### config.mk
export PLATFORM = asap7
export DESIGN_NAME = puf_dual_eval
export DESIGN_NICKNAME = d
export VERILOG_FILES = /design/src/rtl/puf_eval_pkg.sv /design/src/rtl/puf_edge_counter.sv /design/src/rtl/puf_dual_eval.sv
export SDC_FILE = /design/constraint.sdc
export NUM_CORES = 1
export LEC_CHECK = 0
export BUFFER_PORTS_ARGS = -buffer_cell BUFx2_ASAP7_75t_R
export CAP_MARGIN = 15
export CORE_MARGIN = 2
export CORE_UTILIZATION = 30
export CORNER = BC
export CTS_CLUSTER_SIZE = 10
export DETAILED_ROUTE_END_ITERATION = 6
export PLACE_DENSITY = 0.58
export SLEW_MARGIN = 15
export SYNTH_ARGS = -nofsm -noshare
export SYNTH_HDL_FRONTEND = slang
export SYNTH_SLANG_ARGS = --single-unit
### constraint.sdc
# times in ps, capacitances in fF
create_clock -name clk -period 380 [get_ports clk]
set_input_delay 76 -clock clk [delete_from_list [all_inputs] [get_ports clk]]
set_output_delay 76 -clock clk [all_outputs]
set_load 5 [all_outputs]
### src/rtl/puf_eval_pkg.sv
// Shared types and helpers for the dual-mode (RO / arbiter) PUF measurement engine.
package puf_eval_pkg;

   typedef enum logic [2:0] {
      ST_IDLE,
      ST_LOAD,
      ST_SETTLE,
      ST_RUN,
      ST_SAMPLE,
      ST_NEXT,
      ST_DONE
   } state_t;

   localparam logic MODE_RO  = 1'b0;
   localparam logic MODE_ARB = 1'b1;

   // Widest challenge the rotation helper handles; callers cast down to N.
   localparam int ROT_MAX = 1024;

   function automatic int vote_thresh(input int rep);
      return rep / 2;
   endfunction

   // Rotate the low n bits of v left by k (k < n); bits at and above n come back zero.
   function automatic logic [ROT_MAX-1:0] rotl(input logic [ROT_MAX-1:0] v, input int n, input int k);
      logic [ROT_MAX-1:0] mask;
      mask = ({{(ROT_MAX-1){1'b0}}, 1'b1} << n) - 1'b1;
      return ((v << k) | (v >> (n - k))) & mask;
   endfunction

endpackage

### src/rtl/puf_edge_counter.sv
// Counts synchronised rising edges of an asynchronous chain tail; saturates instead of wrapping.
module puf_edge_counter
#(
   parameter int CW = 16
)
(
   input  logic          i_clk,
   input  logic          i_rst_n,
   input  logic          i_osc,
   input  logic          i_clr,
   input  logic          i_en,
   output logic [CW-1:0] o_cnt
);

   // [0],[1] are the synchroniser, [2] holds the previous synced value for edge detect
   logic [2:0]    r_sync;
   logic [CW-1:0] r_cnt;
   logic          w_rise;

   assign w_rise = r_sync[1] & ~r_sync[2];
   assign o_cnt  = r_cnt;

   always_ff @(posedge i_clk or negedge i_rst_n) begin
      if (!i_rst_n) begin
         r_sync <= '0;
         r_cnt  <= '0;
      end else begin
         r_sync <= {r_sync[1:0], i_osc};
         if (i_clr)
            r_cnt <= '0;
         else if (i_en && w_rise && (r_cnt != {CW{1'b1}}))
            r_cnt <= r_cnt + CW'(1);
      end
   end

endmodule

### src/rtl/puf_dual_eval.sv
// Measurement engine for the demux/mux delay-chain PUF: RO count compare or arbiter sample,
// majority-voted per response bit, returned over a valid/ready handshake.
module puf_dual_eval
   import puf_eval_pkg::*;
#(
   parameter int N      = 128,
   parameter int CW     = 16,
   parameter int WIN    = 1024,
   parameter int SETTLE = 8,
   parameter int REP    = 5,
   parameter int RB     = 8
)
(
   input  logic          clk,
   input  logic          reset,
   input  logic          start,
   input  logic          mode,
   input  logic [N-1:0]  challenge,
   output logic          ready,
   output logic [N-1:0]  sel,
   output logic          chain_en,
   input  logic          osc_a,
   input  logic          osc_b,
   input  logic          arb_in,
   output logic [RB-1:0] resp,
   output logic          resp_valid,
   input  logic          resp_ready,
   output logic          tie
);

   localparam int TW = $clog2(((WIN > SETTLE) ? WIN : SETTLE) + 1);
   localparam int RW = $clog2(REP + 1);
   localparam int KW = (RB > 1) ? $clog2(RB) : 1;

   state_t        r_state, w_state_nxt;
   logic [TW-1:0] r_tmr;
   logic [RW-1:0] r_rep, r_votes;
   logic [KW-1:0] r_k, w_rot_k;
   logic          r_mode, r_tie;
   logic [N-1:0]  r_chal, r_sel, w_rot;
   logic [RB-1:0] r_resp;
   logic [1:0]    r_arb_sync;
   logic [CW-1:0] w_cnt_a, w_cnt_b;
   logic          w_bit, w_last_rep, w_last_bit, w_maj;

   puf_edge_counter #(.CW(CW)) u_cnt_a (
      .i_clk(clk), .i_rst_n(reset), .i_osc(osc_a),
      .i_clr(r_state == ST_SETTLE), .i_en(r_state == ST_RUN), .o_cnt(w_cnt_a)
   );

   puf_edge_counter #(.CW(CW)) u_cnt_b (
      .i_clk(clk), .i_rst_n(reset), .i_osc(osc_b),
      .i_clr(r_state == ST_SETTLE), .i_en(r_state == ST_RUN), .o_cnt(w_cnt_b)
   );

   assign w_bit      = (r_mode == MODE_ARB) ? r_arb_sync[1] : (w_cnt_a > w_cnt_b);
   assign w_last_rep = (r_rep == RW'(REP - 1));
   assign w_last_bit = (r_k == KW'(RB - 1));
   assign w_maj      = (r_votes > RW'(vote_thresh(REP)));
   // NEXT loads the challenge for the following bit, LOAD the one for bit 0
   assign w_rot_k    = (r_state == ST_NEXT) ? (r_k + KW'(1)) : r_k;
   assign w_rot      = N'(rotl(ROT_MAX'(r_chal), N, int'(w_rot_k)));

   assign sel  = r_sel;
   assign resp = r_resp;
   assign tie  = r_tie;

   always_ff @(posedge clk or negedge reset) begin
      if (!reset)
         r_state <= ST_IDLE;
      else
         r_state <= w_state_nxt;
   end

   always_comb begin
      w_state_nxt = r_state;
      ready       = 1'b0;
      chain_en    = 1'b0;
      resp_valid  = 1'b0;
      case (r_state)
         ST_IDLE: begin
            ready = 1'b1;
            if (start) w_state_nxt = ST_LOAD;
         end
         ST_LOAD:   w_state_nxt = ST_SETTLE;
         ST_SETTLE: if (r_tmr == TW'(SETTLE - 1)) w_state_nxt = ST_RUN;
         ST_RUN: begin
            chain_en = 1'b1;
            if (r_tmr == TW'(WIN - 1)) w_state_nxt = ST_SAMPLE;
         end
         ST_SAMPLE: w_state_nxt = w_last_rep ? ST_NEXT : ST_SETTLE;
         ST_NEXT:   w_state_nxt = w_last_bit ? ST_DONE : ST_SETTLE;
         ST_DONE: begin
            resp_valid = 1'b1;
            if (resp_ready) w_state_nxt = ST_IDLE;
         end
         default:   w_state_nxt = ST_IDLE;
      endcase
   end

   always_ff @(posedge clk or negedge reset) begin
      if (!reset) begin
         r_tmr      <= '0;
         r_rep      <= '0;
         r_votes    <= '0;
         r_k        <= '0;
         r_mode     <= MODE_RO;
         r_tie      <= 1'b0;
         r_chal     <= '0;
         r_sel      <= '0;
         r_resp     <= '0;
         r_arb_sync <= '0;
      end else begin
         r_arb_sync <= {r_arb_sync[0], arb_in};
         if (w_state_nxt != r_state)
            r_tmr <= '0;
         else if ((r_state == ST_SETTLE) || (r_state == ST_RUN))
            r_tmr <= r_tmr + TW'(1);
         case (r_state)
            ST_IDLE: if (start) begin
               r_chal  <= challenge;
               r_mode  <= mode;
               r_resp  <= '0;
               r_tie   <= 1'b0;
               r_k     <= '0;
               r_votes <= '0;
               r_rep   <= '0;
            end
            ST_LOAD: r_sel <= w_rot;
            ST_SAMPLE: begin
               r_votes <= r_votes + RW'(w_bit);
               r_rep   <= r_rep + RW'(1);
               if ((r_mode == MODE_RO) && (w_cnt_a == w_cnt_b)) r_tie <= 1'b1;
            end
            ST_NEXT: begin
               for (int i = 0; i < RB; i++)
                  if (r_k == KW'(i)) r_resp[i] <= w_maj;
               r_votes <= '0;
               r_rep   <= '0;
               if (!w_last_bit) begin
                  r_k   <= r_k + KW'(1);
                  r_sel <= w_rot;
               end
            end
            default: ;
         endcase
      end
   end

endmodule

==> impl_metrics.xml, run 1 <==
<?xml version="1.0" encoding="UTF-8"?>
<metrics>
  <group name="timing">
    <metric name="slew_headroom" unit="%">18.75</metric>
    <metric name="fraction_of_the_cycle_the_final_worst_path_needs" unit="%">95.14</metric>
    <metric name="post-route-min-period" unit="ps">361.5</metric>
    <metric name="final-max-slew-violation-count" unit="">0</metric>
    <metric name="hold_viol_final" unit="">0</metric>
    <metric name="tightestPinTransition" unit="ps">260.0</metric>
    <metric name="grt_setup_unrepaired" unit="">false</metric>
    <metric name="setup-violations-final" unit="">0</metric>
    <metric name="sum_of_negative_setup_slack" unit="ps">0</metric>
    <metric name="clock.fmax" unit="GHz">2.766</metric>
    <metric name="clock-skew-final" unit="ps">7.181</metric>
  </group>
  <group name="clock_network">
    <metric name="clkTransAtPathRegs" unit="ps">9</metric>
    <metric name="worst_skew_pair.late_latency" unit="ps">73</metric>
    <metric name="cts_made_buffers" unit="">38</metric>
    <metric name="clkSinkCount" unit="">329</metric>
    <metric name="clk_path_buf_depth" unit="">3</metric>
    <metric name="tritoncts" unit="">built</metric>
    <metric name="cts_max_level" unit="">2</metric>
    <metric name="cts-root-buf" unit="">BUFx8_ASAP7_75t_R</metric>
  </group>
  <group name="place">
    <metric name="gp_congestion" unit="">0.5586</metric>
    <metric name="buffer_ports.inserted" unit="">275</metric>
    <metric name="placed_area" unit="µm²">341.4</metric>
    <metric name="place_hpwl" unit="mm">5.905</metric>
  </group>
  <group name="floorplanning">
    <metric name="floorplan.initialDensity" unit="%">30.22</metric>
    <metric name="coreArea" unit="µm²">1019</metric>
    <metric name="io_pins" unit="">276</metric>
    <metric name="die_area" unit="µm²">1298</metric>
    <metric name="row_count" unit="">118</metric>
    <metric name="die_w" unit="µm">36.03</metric>
    <metric name="dieHeight" unit="µm">36.03</metric>
  </group>
  <group name="power_and_ir_drop">
    <metric name="pwr_density_cell" unit="nW/µm²">7575</metric>
    <metric name="max-vdd-ir-drop" unit="µV">5448</metric>
    <metric name="total_power" unit="µW">2693</metric>
    <metric name="power_leakage" unit="µW">0.2275</metric>
  </group>
  <group name="layout">
    <metric name="fin_util" unit="%">34.91</metric>
    <metric name="final_net_count" unit="">2916</metric>
    <metric name="layout-area-overhead-vs-synth" unit="%">15.52</metric>
    <metric name="diodes" unit="">0</metric>
    <metric name="final_layout_size_suffix_gt1_share" unit="%">39.68</metric>
    <metric name="finish.instance_area" unit="µm²">355.5</metric>
  </group>
  <group name="yosys">
    <metric name="synth.avg_cell_area" unit="µm²">0.1372</metric>
    <metric name="synth_seq_area_share" unit="%">40.52</metric>
    <metric name="netlist-cell-type-count" unit="">47</metric>
    <metric name="postSynthCellCount" unit="">2243</metric>
    <metric name="synth-main-ff-cell" unit="">DFFASRHQNx1_ASAP7_75t_R</metric>
    <metric name="yosysWarningCount" unit="">1</metric>
    <metric name="ys_async_sr_fraction" unit="%">100.0</metric>
    <metric name="postSynthRegisterBits" unit="">329</metric>
    <metric name="synth_area" unit="µm²">307.8</metric>
  </group>
  <group name="drt">
    <metric name="drtAntennaViolNets" unit="">0</metric>
    <metric name="routed_via_density" unit="">7.149</metric>
    <metric name="remaining_drc_errors" unit="">0</metric>
    <metric name="vias" unit="">22004</metric>
    <metric name="dr.first_iter.drc_count" unit="">577</metric>
    <metric name="detailroute.wirelength.m3" unit="mm">3.600</metric>
    <metric name="m4_length" unit="µm">770</metric>
    <metric name="drt_first_pass_iters" unit="">4</metric>
    <metric name="m2Wirelength" unit="mm">3.151</metric>
    <metric name="postRouteWirelength" unit="mm">7.901</metric>
    <metric name="avgRoutedWirePerCell" unit="µm">2.567</metric>
  </group>
  <group name="global_route">
    <metric name="final_global_route_overflow_total" unit="">0</metric>
    <metric name="pin_count_of_the_biggest_net_entering_global_routing" unit="">88</metric>
    <metric name="grt_pass1_wl" unit="mm">11.70</metric>
    <metric name="vias_in_the_first_global_route" unit="">19641</metric>
    <metric name="gr-usage-all-layers" unit="%">7.062</metric>
  </group>
  <group name="min_path">
    <metric name="holdCritPathClass" unit="">in2reg</metric>
  </group>
  <group name="critical_path">
    <metric name="start_kind" unit="">flop</metric>
    <metric name="setup.worst_path.class" unit="">reg2reg</metric>
    <metric name="timing.critical_path.fanout_max" unit="">85</metric>
    <metric name="worst-endpoint-required" unit="ps">435</metric>
    <metric name="worstSetupEndpointType" unit="">flop</metric>
    <metric name="cp.arrival" unit="ps">416</metric>
  </group>
  <group name="outcome">
    <metric name="run_status" unit="">finished, final reports clean</metric>
  </group>
  <group name="flow_run">
    <metric name="cap_violations" unit="">0</metric>
  </group>
</metrics>
==> layout by cell type (no fill, tap or decap), types with 24 or more instances in the layout <==
cell type                count
BUFx3_ASAP7_75t_R           37
NAND2x1_ASAP7_75t_R         36
OR2x2_ASAP7_75t_R          118
DFFASRHQNx1_ASAP7_75t_R    329
TIEHIx1_ASAP7_75t_R        329
INVx1_ASAP7_75t_R          182
AO21x2_ASAP7_75t_R          42
NOR2x1_ASAP7_75t_R         149
OR3x1_ASAP7_75t_R          143
OA211x2_ASAP7_75t_R        126
AO21x1_ASAP7_75t_R         253
BUFx6f_ASAP7_75t_R          24
AOI211x1_ASAP7_75t_R       126
AND3x1_ASAP7_75t_R          57
OA21x2_ASAP7_75t_R         128
BUFx16f_ASAP7_75t_R         37
BUFx2_ASAP7_75t_R          278
AND2x2_ASAP7_75t_R         246
==> per-stage QoR <==
stage          hold WS [ps]  setup WS [ps]  std cells
2_1_floorplan         30.83          105.6       2571
3_3_place_gp          31.51          68.47       3027
3_5_place_dp          31.45          65.38       3027
6_report              13.74          18.45       3078
5_1_grt               8.805          17.83       3078
4_1_cts               7.385          63.74       3072
==> logic make-up (layout without fill, tap and decap cells) <==
kind of cell               Yosys count  count (layout)  synth area share (%)
other                                1             329               0.01421
DFF                                329             329                 40.52
xor gates and xnor gates            30              30                 1.578
adders and majority gates            2               2               0.08527
AOI/OAI and AO/OA                  732             732                 27.18
buffers and inverters              357             568                 7.836
and+or+nand+nor                    792             792                 22.78
==> critical path, cell delays in order (launching register included) <==
cell and delay, ps:
DFFASRHQNx1_ASAP7_75t_R 51, INVx5_ASAP7_75t_R 13, OR4x2_ASAP7_75t_R 37, XNOR2x2_ASAP7_75t_R 23
BUFx6f_ASAP7_75t_R 21, AND2x2_ASAP7_75t_R 47, OR3x1_ASAP7_75t_R 23, OA211x2_ASAP7_75t_R 27
AOI211x1_ASAP7_75t_R 12, AO21x2_ASAP7_75t_R 16
==> synth_stat cells, types with 18 or more instances <==
cell	n	area, µm²
DFFASRHQNx1_ASAP7_75t_R	329	124.7
AND3x1_ASAP7_75t_R	57	4.986
OA211x2_ASAP7_75t_R	126	14.70
AO21x2_ASAP7_75t_R	42	4.287
OA21x2_ASAP7_75t_R	128	13.06
AOI211x1_ASAP7_75t_R	126	22.04
AND2x2_ASAP7_75t_R	256	22.39
AOI21x1_ASAP7_75t_R	19	2.216
OR2x2_ASAP7_75t_R	118	10.32
OR3x1_ASAP7_75t_R	144	12.60
NOR2x1_ASAP7_75t_R	149	13.03
INVx1_ASAP7_75t_R	182	7.961
BUFx3_ASAP7_75t_R	18	1.575
BUFx2_ASAP7_75t_R	127	9.258
AO21x1_ASAP7_75t_R	253	22.13
NAND2x1_ASAP7_75t_R	36	3.149
==> flip-flops by register name, summed over array words and instances, names as in the netlist <==
name and flops:
r_votes 3, r_k 3, r_tmr 11, r_mode 1
tie 1, r_chal 128, u_cnt_a.o_cnt 16, r_arb_sync 2
resp 8, u_cnt_a.r_sync 3, u_cnt_b.r_sync 3, u_cnt_b.o_cnt 16
sel 128, r_state 3, r_rep 3
==> worst paths after layout <==
path / start / slack (ps) / cells after the start / end
setup / recovery: r_state[1]$_DFF_PN0_ / 18 / 9 / sel[85]$_DFFE_PN0P_
hold / removal: arb_in / 14 / 2 / r_arb_sync[0]$_DFF_PN0_
setup reg to reg: r_state[1]$_DFF_PN0_ / 18 / 9 / sel[85]$_DFFE_PN0P_
hold reg to reg: u_cnt_b.r_sync[1]$_DFF_PN0_ / 31 / 1 / u_cnt_b.r_sync[2]$_DFF_PN0_
max in group asynchronous: reset / 232 / 2 / r_chal[95]$_DFFE_PN0P_
min in group asynchronous: reset / 32 / 1 / r_chal[30]$_DFFE_PN0P_
==> final cells by class <==
class                           instances  area, µm²
Fill cell                            5027      663.0
Multi-Input combinational cell       1556      159.5
Sequential cell                       329      124.7
Timing Repair Buffer                  341      27.60
Tie cell                              329      14.39
Clock buffer                           42      12.50
Tap cell                              296      8.631
Inverter                              185      8.179
==> per-layer routing <==
metal  GRT usage (%)  vias to the layer above  share of wire, %
M3             13.26                     1028                46
M2             16.63                    12324                40
M4             2.561                      249               9.7
M6                 0                        0                 0
M5             2.288                        0               4.8
M7                 0                        -                 0
M1                 -                     8403                 -
==> repair_timing <==
action,CTS,global route
endpoints found under the hold margin,3,0
gates resized for setup,0,9
setup buffers,0,4
setup endpoints to repair,0,43
hold buffers,3,0
==> report_power, final <==
| part | internal [µW] | switching (µW) |
|---|---|---|
| Clock | 921 | 544 |
| Sequential | 942 | 39.5 |
| Combinational | 118 | 129 |
| Total | 1980 | 712 |
Note: power is estimated with default switching activity, not from simulation.
==> run 2: changes to the inputs <==
--- a/config.mk
+++ b/config.mk
@@ -5,6 +5,7 @@
 export SDC_FILE = /design/constraint.sdc
 export NUM_CORES = 1
 export LEC_CHECK = 0
+export ABC_AREA = 1
 export BUFFER_PORTS_ARGS = -buffer_cell BUFx2_ASAP7_75t_R
 export CAP_MARGIN = 15
 export CORE_MARGIN = 2
@@ -12,7 +13,7 @@
 export CORNER = BC
 export CTS_CLUSTER_SIZE = 10
 export DETAILED_ROUTE_END_ITERATION = 6
-export PLACE_DENSITY = 0.58
+export PLACE_DENSITY = 0.57
 export SLEW_MARGIN = 15
 export SYNTH_ARGS = -nofsm -noshare
 export SYNTH_HDL_FRONTEND = slang
==> impl_metrics.xml, run 2 <==
<?xml version="1.0" encoding="UTF-8"?>
<metrics>
  <group name="critical_path">
    <metric name="start_kind" unit="">flop</metric>
    <metric name="worstSetupEndpointType" unit="">flop</metric>
    <metric name="worst-endpoint-required" unit="ps">442</metric>
    <metric name="setup.worst_path.class" unit="">reg2reg</metric>
    <metric name="timing.critical_path.fanout_max" unit="">56</metric>
    <metric name="cp.arrival" unit="ps">418</metric>
  </group>
  <group name="timing">
    <metric name="fraction_of_the_cycle_the_final_worst_path_needs" unit="%">93.77</metric>
    <metric name="slew_headroom" unit="%">41.99</metric>
    <metric name="post-route-min-period" unit="ps">356.3</metric>
    <metric name="sum_of_negative_setup_slack" unit="ps">0</metric>
    <metric name="grt_setup_unrepaired" unit="">false</metric>
    <metric name="clock-skew-final" unit="ps">7.231</metric>
    <metric name="tightestPinTransition" unit="ps">185.6</metric>
    <metric name="final-max-slew-violation-count" unit="">0</metric>
    <metric name="clock.fmax" unit="GHz">2.806</metric>
    <metric name="setup_slack" unit="ps">23.66</metric>
    <metric name="hold_viol_final" unit="">0</metric>
    <metric name="setup-violations-final" unit="">0</metric>
  </group>
  <group name="yosys">
    <metric name="synth_area_leaders" unit="">DFFASRHQNx1_ASAP7_75t_R (39%), AOI21x1_ASAP7_75t_R (11%), NAND2x1_ASAP7_75t_R (8.7%)</metric>
    <metric name="synth_seq_area_share" unit="%">39.13</metric>
    <metric name="synthXorXnorAreaFrac" unit="%">1.660</metric>
    <metric name="synth_largest_area_cell" unit="">DFFASRHQNx1_ASAP7_75t_R</metric>
    <metric name="synth.top_cells.by_count" unit="">INVx1_ASAP7_75t_R (351), DFFASRHQNx1_ASAP7_75t_R (329), NAND2x1_ASAP7_75t_R (316)</metric>
    <metric name="ys_async_sr_fraction" unit="%">100.0</metric>
    <metric name="synthesized_area_fraction_occupied_by_adder_cells" unit="%">0</metric>
    <metric name="synth_most_common_cell" unit="">INVx1_ASAP7_75t_R</metric>
    <metric name="synth_area" unit="µm²">318.7</metric>
    <metric name="postSynthRegisterBits" unit="">329</metric>
    <metric name="post-synth-top-area-fraction" unit="%">39.13</metric>
    <metric name="yosysWarningCount" unit="">1</metric>
    <metric name="yosys.area_share.simple" unit="%">24.34</metric>
    <metric name="netlist-cell-type-count" unit="">36</metric>
    <metric name="synth_comb_area_leader" unit="">compound AO/OA/AOI/OAI gates</metric>
    <metric name="synth.avg_cell_area" unit="µm²">0.1261</metric>
    <metric name="synth-main-ff-cell" unit="">DFFASRHQNx1_ASAP7_75t_R</metric>
    <metric name="synth_compound_gate_area_share" unit="%">25.66</metric>
    <metric name="postSynthCellCount" unit="">2528</metric>
  </group>
  <group name="place">
    <metric name="buffer_ports.inserted" unit="">275</metric>
    <metric name="place_ws" unit="ps">51.46</metric>
    <metric name="place_hpwl" unit="mm">6.202</metric>
    <metric name="gp_congestion" unit="">0.5602</metric>
  </group>
  <group name="layout">
    <metric name="fin_util" unit="%">35.04</metric>
    <metric name="most_frequent_cells_in_the_layout" unit="">INVx1_ASAP7_75t_R (349), DFFASRHQNx1_ASAP7_75t_R (329), TIEHIx1_ASAP7_75t_R (329), NAND2x1_ASAP7_75t_R (316), AOI21x1_ASAP7_75t_R (297)</metric>
    <metric name="final_net_count" unit="">3199</metric>
    <metric name="diodes" unit="">0</metric>
    <metric name="final_layout_size_suffix_gt1_share" unit="%">18.86</metric>
    <metric name="layout_commonest_cell" unit="">INVx1_ASAP7_75t_R</metric>
    <metric name="layout-area-overhead-vs-synth" unit="%">15.80</metric>
  </group>
  <group name="drt">
    <metric name="avgRoutedWirePerCell" unit="µm">2.410</metric>
    <metric name="remaining_drc_errors" unit="">0</metric>
    <metric name="detailroute.wirelength.m3" unit="mm">3.725</metric>
    <metric name="m2Wirelength" unit="mm">3.219</metric>
    <metric name="postRouteWirelength" unit="mm">8.112</metric>
    <metric name="drt_first_pass_iters" unit="">4</metric>
    <metric name="dr.first_iter.drc_count" unit="">577</metric>
    <metric name="vias" unit="">22634</metric>
    <metric name="drtAntennaViolNets" unit="">0</metric>
    <metric name="routed_via_density" unit="">6.724</metric>
    <metric name="m4_length" unit="µm">775</metric>
  </group>
  <group name="clock_network">
    <metric name="cts_made_buffers" unit="">38</metric>
    <metric name="clkTransAtPathRegs" unit="ps">9</metric>
    <metric name="cts_max_level" unit="">2</metric>
    <metric name="clkSinkCount" unit="">329</metric>
    <metric name="worst_skew_pair.late_latency" unit="ps">73</metric>
    <metric name="cts_repair_resize_count" unit="">0</metric>
    <metric name="clk_path_buf_depth" unit="">3</metric>
    <metric name="postCtsSetupRepairBufs" unit="">0</metric>
    <metric name="tritoncts" unit="">built</metric>
    <metric name="cts-root-buf" unit="">BUFx8_ASAP7_75t_R</metric>
  </group>
  <group name="floorplanning">
    <metric name="coreArea" unit="µm²">1053</metric>
    <metric name="row_count" unit="">120</metric>
    <metric name="die_area" unit="µm²">1339</metric>
    <metric name="die_w" unit="µm">36.60</metric>
    <metric name="floorplan.initialDensity" unit="%">30.26</metric>
    <metric name="dieHeight" unit="µm">36.60</metric>
    <metric name="io_pins" unit="">276</metric>
  </group>
  <group name="power_and_ir_drop">
    <metric name="power_leakage" unit="µW">0.1866</metric>
    <metric name="max-vdd-ir-drop" unit="µV">8382</metric>
    <metric name="pwr_density_cell" unit="nW/µm²">20470</metric>
  </group>
  <group name="outcome">
    <metric name="run_status" unit="">finished, final reports clean</metric>
  </group>
  <group name="global_route">
    <metric name="final_global_route_overflow_total" unit="">0</metric>
    <metric name="grt_pass1_wl" unit="mm">12.18</metric>
    <metric name="gr-usage-all-layers" unit="%">7.134</metric>
    <metric name="vias_in_the_first_global_route" unit="">20762</metric>
    <metric name="pin_count_of_the_biggest_net_entering_global_routing" unit="">134</metric>
  </group>
  <group name="min_path">
    <metric name="holdCritPathClass" unit="">in2async</metric>
  </group>
  <group name="flow_run">
    <metric name="cap_violations" unit="">0</metric>
  </group>
</metrics>
-- run 2: cell count changes in the layout (fill, tap and decap cells not counted), sizes merged, moves of 122 or more --
cell    change
OA211     -126
AOI211    -124
AND2      -122
NAND2     +281
OR3       -144
OAI21     +147
AOI21     +278
INV       +172
-- run 2: final timing paths --
path                                         start                             to  slack (ps)  depth (start not counted)
max                           r_state[1]$_DFF_PN0_            sel[58]$_DFFE_PN0P_          24                         11
min                                          reset  u_cnt_a.o_cnt[13]$_DFFE_PN0P_          14                          1
max reg2reg                   r_state[1]$_DFF_PN0_            sel[58]$_DFFE_PN0P_          24                         11
min reg2reg                r_arb_sync[0]$_DFF_PN0_        r_arb_sync[1]$_DFF_PN0_          31                          1
max in group asynchronous                    reset            sel[27]$_DFFE_PN0P_         267                          2
min in group clk                            arb_in        r_arb_sync[0]$_DFF_PN0_          14                          2
-- run 2: kinds of logic (layout without fill, tap and decap cells) --
kind of cell           Yosys count  count (layout)
AND/OR/NAND/NOR                864             864
XOR/XNOR                        33              33
other                            1             329
flip-flops                     329             329
buffers and inverters          527             736
AO/OA/AOI/OAI                  774             774
-- run 2: timing repair --
item / CTS / global route
endpoints found under the setup margin: 0 / 0
hold buffers: 3 / 0
endpoints found under the hold margin: 3 / 0
-- run 2: power by group --
part / internal (µW) / switching [µW]
Sequential: 1990 / 299
Combinational: 1370 / 2430
Clock: 922 / 553
-- run 2: layer usage --
| layer | GRT usage, % | share of wire (%) | up-vias |
|---|---|---|---|
| M3 | 13.59 | 46 | 994 |
| M6 | 0.3629 | 0.18 | 4 |
| M2 | 16.57 | 40 | 12649 |
| M7 | 0.3948 | 0.22 | - |
| M1 | - | - | 8769 |
| M4 | 2.468 | 9.6 | 216 |
| M5 | 1.892 | 4.4 | 2 |
-- run 2: per-stage QoR --
stage	std cells	total power, µW	hold slack (ps)	cell area, µm²
6_report	3366	7555	14.06	369.1
5_1_grt	3366	7866	10.25	369.1
4_1_cts	3365	7623	3.691	368.8
3_5_place_dp	3320	6136	31.05	356.0
3_3_place_gp	3320	6122	30.90	356.0
2_1_floorplan	2856	5371	30.83	333.1
-- run 2: worst max-delay path, stage by stage (launching register included) --
cell and delay [ps]:
DFFASRHQNx1_ASAP7_75t_R 59, INVx3_ASAP7_75t_R 20, NOR2x2_ASAP7_75t_R 18, NAND2x2_ASAP7_75t_R 20, XOR2x2_ASAP7_75t_R 39, BUFx6f_ASAP7_75t_R 28, NAND2x1_ASAP7_75t_R 31, OAI21x1_ASAP7_75t_R 14
AND2x2_ASAP7_75t_R 21, AO21x1_ASAP7_75t_R 21, NAND2x1_ASAP7_75t_R 12, AOI21x1_ASAP7_75t_R 10
-- run 2: area by class of cell --
class	instances	area (µm²)
clock buffers	42	12.50
fillers	5362	684.2
inverters	357	15.83
multi-input cells	1671	164.8
flip-flops and latches	329	124.7
well taps	301	8.777
tie cells	329	14.39
repair buffers	337	28.04
==> run 3: changes to the inputs <==
--- a/config.mk
+++ b/config.mk
@@ -17,4 +17,6 @@
 export SLEW_MARGIN = 15
 export SYNTH_ARGS = -nofsm -noshare
 export SYNTH_HDL_FRONTEND = slang
+export SYNTH_HIERARCHICAL = 1
+export SYNTH_MINIMUM_KEEP_SIZE = 0
 export SYNTH_SLANG_ARGS = --single-unit
==> constraint.sdc (replaced) <==
# times in ps, capacitances in fF
create_clock -name clk -period 430 [get_ports clk]
set_input_delay 64.5 -clock clk [delete_from_list [all_inputs] [get_ports clk]]
set_output_delay 64.5 -clock clk [all_outputs]
set_load 5 [all_outputs]
==> impl_metrics.xml, run 3 <==
<?xml version="1.0" encoding="UTF-8"?>
<metrics>
  <group name="timing">
    <metric name="tightestPinTransition" unit="ps">277.5</metric>
    <metric name="final-max-slew-violation-count" unit="">0</metric>
    <metric name="slew_headroom" unit="%">13.29</metric>
    <metric name="clock-skew-final" unit="ps">8.786</metric>
    <metric name="setup-violations-final" unit="">0</metric>
    <metric name="post-route-min-period" unit="ps">375.8</metric>
    <metric name="hold_viol_final" unit="">0</metric>
    <metric name="fraction_of_the_cycle_the_final_worst_path_needs" unit="%">87.38</metric>
    <metric name="setup_slack" unit="ps">54.25</metric>
    <metric name="sum_of_negative_setup_slack" unit="ps">0</metric>
    <metric name="clock.fmax" unit="GHz">2.661</metric>
    <metric name="grt_setup_unrepaired" unit="">false</metric>
  </group>
  <group name="floorplanning">
    <metric name="row_count" unit="">120</metric>
    <metric name="floorplan.initialDensity" unit="%">30.28</metric>
    <metric name="die_area" unit="µm²">1342</metric>
    <metric name="io_pins" unit="">276</metric>
    <metric name="coreArea" unit="µm²">1055</metric>
    <metric name="die_w" unit="µm">36.63</metric>
    <metric name="dieHeight" unit="µm">36.63</metric>
  </group>
  <group name="yosys">
    <metric name="synth_area_leaders" unit="">DFFASRHQNx1_ASAP7_75t_R (39%), NOR2x1_ASAP7_75t_R (9.6%), OAI21x1_ASAP7_75t_R (9.3%)</metric>
    <metric name="synth_largest_area_cell" unit="">DFFASRHQNx1_ASAP7_75t_R</metric>
    <metric name="synth-main-ff-cell" unit="">DFFASRHQNx1_ASAP7_75t_R</metric>
    <metric name="postSynthRegisterBits" unit="">329</metric>
    <metric name="netlist-cell-type-count" unit="">36</metric>
    <metric name="postSynthCellCount" unit="">2535</metric>
    <metric name="post-synth-top-area-fraction" unit="%">39.03</metric>
    <metric name="synth.top_cells.by_count" unit="">INVx1_ASAP7_75t_R (425), NOR2x1_ASAP7_75t_R (349), DFFASRHQNx1_ASAP7_75t_R (329)</metric>
    <metric name="yosysWarningCount" unit="">34</metric>
    <metric name="synth_most_common_cell" unit="">INVx1_ASAP7_75t_R</metric>
    <metric name="synth.avg_cell_area" unit="µm²">0.1260</metric>
    <metric name="ys_async_sr_fraction" unit="%">100.0</metric>
    <metric name="synth_area" unit="µm²">319.5</metric>
    <metric name="synth_seq_area_share" unit="%">39.03</metric>
  </group>
  <group name="drt">
    <metric name="remaining_drc_errors" unit="">0</metric>
    <metric name="detailroute.wirelength.m3" unit="mm">3.811</metric>
    <metric name="drt_first_pass_iters" unit="">4</metric>
    <metric name="m2Wirelength" unit="mm">3.466</metric>
    <metric name="drtAntennaViolNets" unit="">0</metric>
    <metric name="dr.first_iter.drc_count" unit="">461</metric>
    <metric name="vias" unit="">23209</metric>
    <metric name="routed_via_density" unit="">6.899</metric>
    <metric name="avgRoutedWirePerCell" unit="µm">2.479</metric>
    <metric name="m4_length" unit="µm">740</metric>
    <metric name="postRouteWirelength" unit="mm">8.340</metric>
  </group>
  <group name="clock_network">
    <metric name="postCtsSetupRepairBufs" unit="">0</metric>
    <metric name="cts-root-buf" unit="">BUFx8_ASAP7_75t_R</metric>
    <metric name="cts_repair_resize_count" unit="">0</metric>
    <metric name="worst_skew_pair.late_latency" unit="ps">75</metric>
    <metric name="clkSinkCount" unit="">329</metric>
    <metric name="clkTransAtPathRegs" unit="ps">9</metric>
    <metric name="clk_path_buf_depth" unit="">3</metric>
    <metric name="tritoncts" unit="">built</metric>
    <metric name="cts_max_level" unit="">2</metric>
    <metric name="cts_made_buffers" unit="">38</metric>
  </group>
  <group name="layout">
    <metric name="fin_util" unit="%">34.99</metric>
    <metric name="layout-area-overhead-vs-synth" unit="%">15.55</metric>
    <metric name="most_frequent_cells_in_the_layout" unit="">INVx1_ASAP7_75t_R (423), NOR2x1_ASAP7_75t_R (348), DFFASRHQNx1_ASAP7_75t_R (329), TIEHIx1_ASAP7_75t_R (329), AO21x1_ASAP7_75t_R (300)</metric>
    <metric name="final_layout_size_suffix_gt1_share" unit="%">15.12</metric>
    <metric name="layout_commonest_cell" unit="">INVx1_ASAP7_75t_R</metric>
    <metric name="diodes" unit="">0</metric>
    <metric name="finish.instance_area" unit="µm²">369.2</metric>
    <metric name="final_net_count" unit="">3197</metric>
  </group>
  <group name="critical_path">
    <metric name="start_kind" unit="">flop</metric>
    <metric name="worst-endpoint-required" unit="ps">492</metric>
    <metric name="worstSetupEndpointType" unit="">flop</metric>
    <metric name="setup.worst_path.class" unit="">reg2reg</metric>
    <metric name="cp.arrival" unit="ps">438</metric>
    <metric name="timing.critical_path.fanout_max" unit="">84</metric>
  </group>
  <group name="global_route">
    <metric name="gr-usage-all-layers" unit="%">7.239</metric>
    <metric name="pin_count_of_the_biggest_net_entering_global_routing" unit="">133</metric>
    <metric name="grt_pass1_wl" unit="mm">12.33</metric>
    <metric name="final_global_route_overflow_total" unit="">0</metric>
    <metric name="vias_in_the_first_global_route" unit="">20552</metric>
  </group>
  <group name="place">
    <metric name="placed_area" unit="µm²">354.5</metric>
    <metric name="place_ws" unit="ps">90.42</metric>
    <metric name="place_hpwl" unit="mm">6.178</metric>
    <metric name="buffer_ports.inserted" unit="">275</metric>
    <metric name="gp_congestion" unit="">0.5575</metric>
  </group>
  <group name="flow_run">
    <metric name="cap_violations" unit="">0</metric>
  </group>
  <group name="outcome">
    <metric name="run_status" unit="">finished, final reports clean</metric>
  </group>
  <group name="min_path">
    <metric name="holdCritPathClass" unit="">in2reg</metric>
  </group>
  <group name="power_and_ir_drop">
    <metric name="power_leakage" unit="µW">0.1763</metric>
    <metric name="max-vdd-ir-drop" unit="µV">7656</metric>
    <metric name="pwr_density_cell" unit="nW/µm²">17200</metric>
  </group>
</metrics>
## run 3: cell types whose count changed in the layout (fill, tap and decap cells not counted), moves of 76 or more
cell and delta:
NOR2x1_ASAP7_75t_R +116, NAND2x1_ASAP7_75t_R -76, OAI22x1_ASAP7_75t_R +99, OAI21x1_ASAP7_75t_R +96
AND2x2_ASAP7_75t_R -112, AOI21x1_ASAP7_75t_R -207
## run 3: final timing paths
path / start / to / slack (ps) / cells after the start
max: r_state[1]$_DFF_PN0_ / sel[92]$_DFFE_PN0P_ / 54 / 10
max reg2reg: r_state[1]$_DFF_PN0_ / sel[92]$_DFFE_PN0P_ / 54 / 10
min: mode / r_mode$_DFFE_PN0P_ / 7 / 2
max in group asynchronous: reset / r_chal[56]$_DFFE_PN0P_ / 294 / 3
min reg2reg: u_cnt_b/r_sync[0]$_DFF_PN0_ / u_cnt_b/r_sync[1]$_DFF_PN0_ / 31 / 1
min in group asynchronous: reset / u_cnt_a/o_cnt[2]$_DFFE_PN0P_ / 8 / 2
## run 3: timing repair
action,in CTS,in global routing
endpoints found under the setup margin,0,53
endpoints found under the hold margin,52,0
hold buffers,11,0
## run 3: layer usage
layer  part of all wire [%]  vias up  global-route usage, %
M1                        -     8812                      -
M2                       42    13103                  17.61
M3                       46     1066                  13.55
M4                      8.9      228                  2.556
M5                      3.8        0                  1.813
M6                        0        0                      0
M7                        0        -                      0
## run 3: final cells by class
| cell class | instances | area, µm² |
|---|---|---|
| fillers | 5463 | 685.8 |
| multi-input cells | 1609 | 162.6 |
| flip-flops and latches | 329 | 124.7 |
| repair buffers | 325 | 26.93 |
| inverters | 429 | 18.91 |
| tie cells | 329 | 14.39 |
| clock buffers | 39 | 11.53 |
| well taps | 301 | 8.777 |
| clock inverters | 3 | 1.312 |
## run 3: worst max-delay path: stages, from the launching register on
cell and delay (ps):
DFFASRHQNx1_ASAP7_75t_R 65, INVx3_ASAP7_75t_R 21, NOR2x2_ASAP7_75t_R 13, NAND2x2_ASAP7_75t_R 18, INVx1_ASAP7_75t_R 30, AND3x1_ASAP7_75t_R 21, AO21x2_ASAP7_75t_R 26, BUFx24_ASAP7_75t_R 27
BUFx24_ASAP7_75t_R 33, OAI21x1_ASAP7_75t_R 34, OAI22x1_ASAP7_75t_R 14
## run 3: cells by family (layout without fill, tap and decap cells)
group	after synthesis	after routing	synth area share, %
flip-flops	329	329	39.03
AO/OA/AOI/OAI	776	776	26.57
buffers and inverters	594	796	10.10
other	3	329	0.04107
AND/OR/NAND/NOR	798	798	22.52
adder cells (fa/ha/maj)	2	2	0.08214
XOR/XNOR	33	33	1.656
## run 3: metrics by stage
stage	power (µW)	hold WS, ps	cells
after detailed placement	5058	31.40	3308
final	6351	7.173	3364
after floorplan	4462	30.83	2861
after global routing	6590	1.470	3364
after global placement	5044	31.34	3308
after CTS	6368	0.9880	3361
## run 3: power breakdown
| group | internal, µW | total [µW] | switching [µW] |
|---|---|---|---|
| combinational | 1160 | 3090 | 1930 |
| sequential | 1630 | 1960 | 331 |
| clock | 775 | 1300 | 525 |
| total | 3570 | 6350 | 2780 |
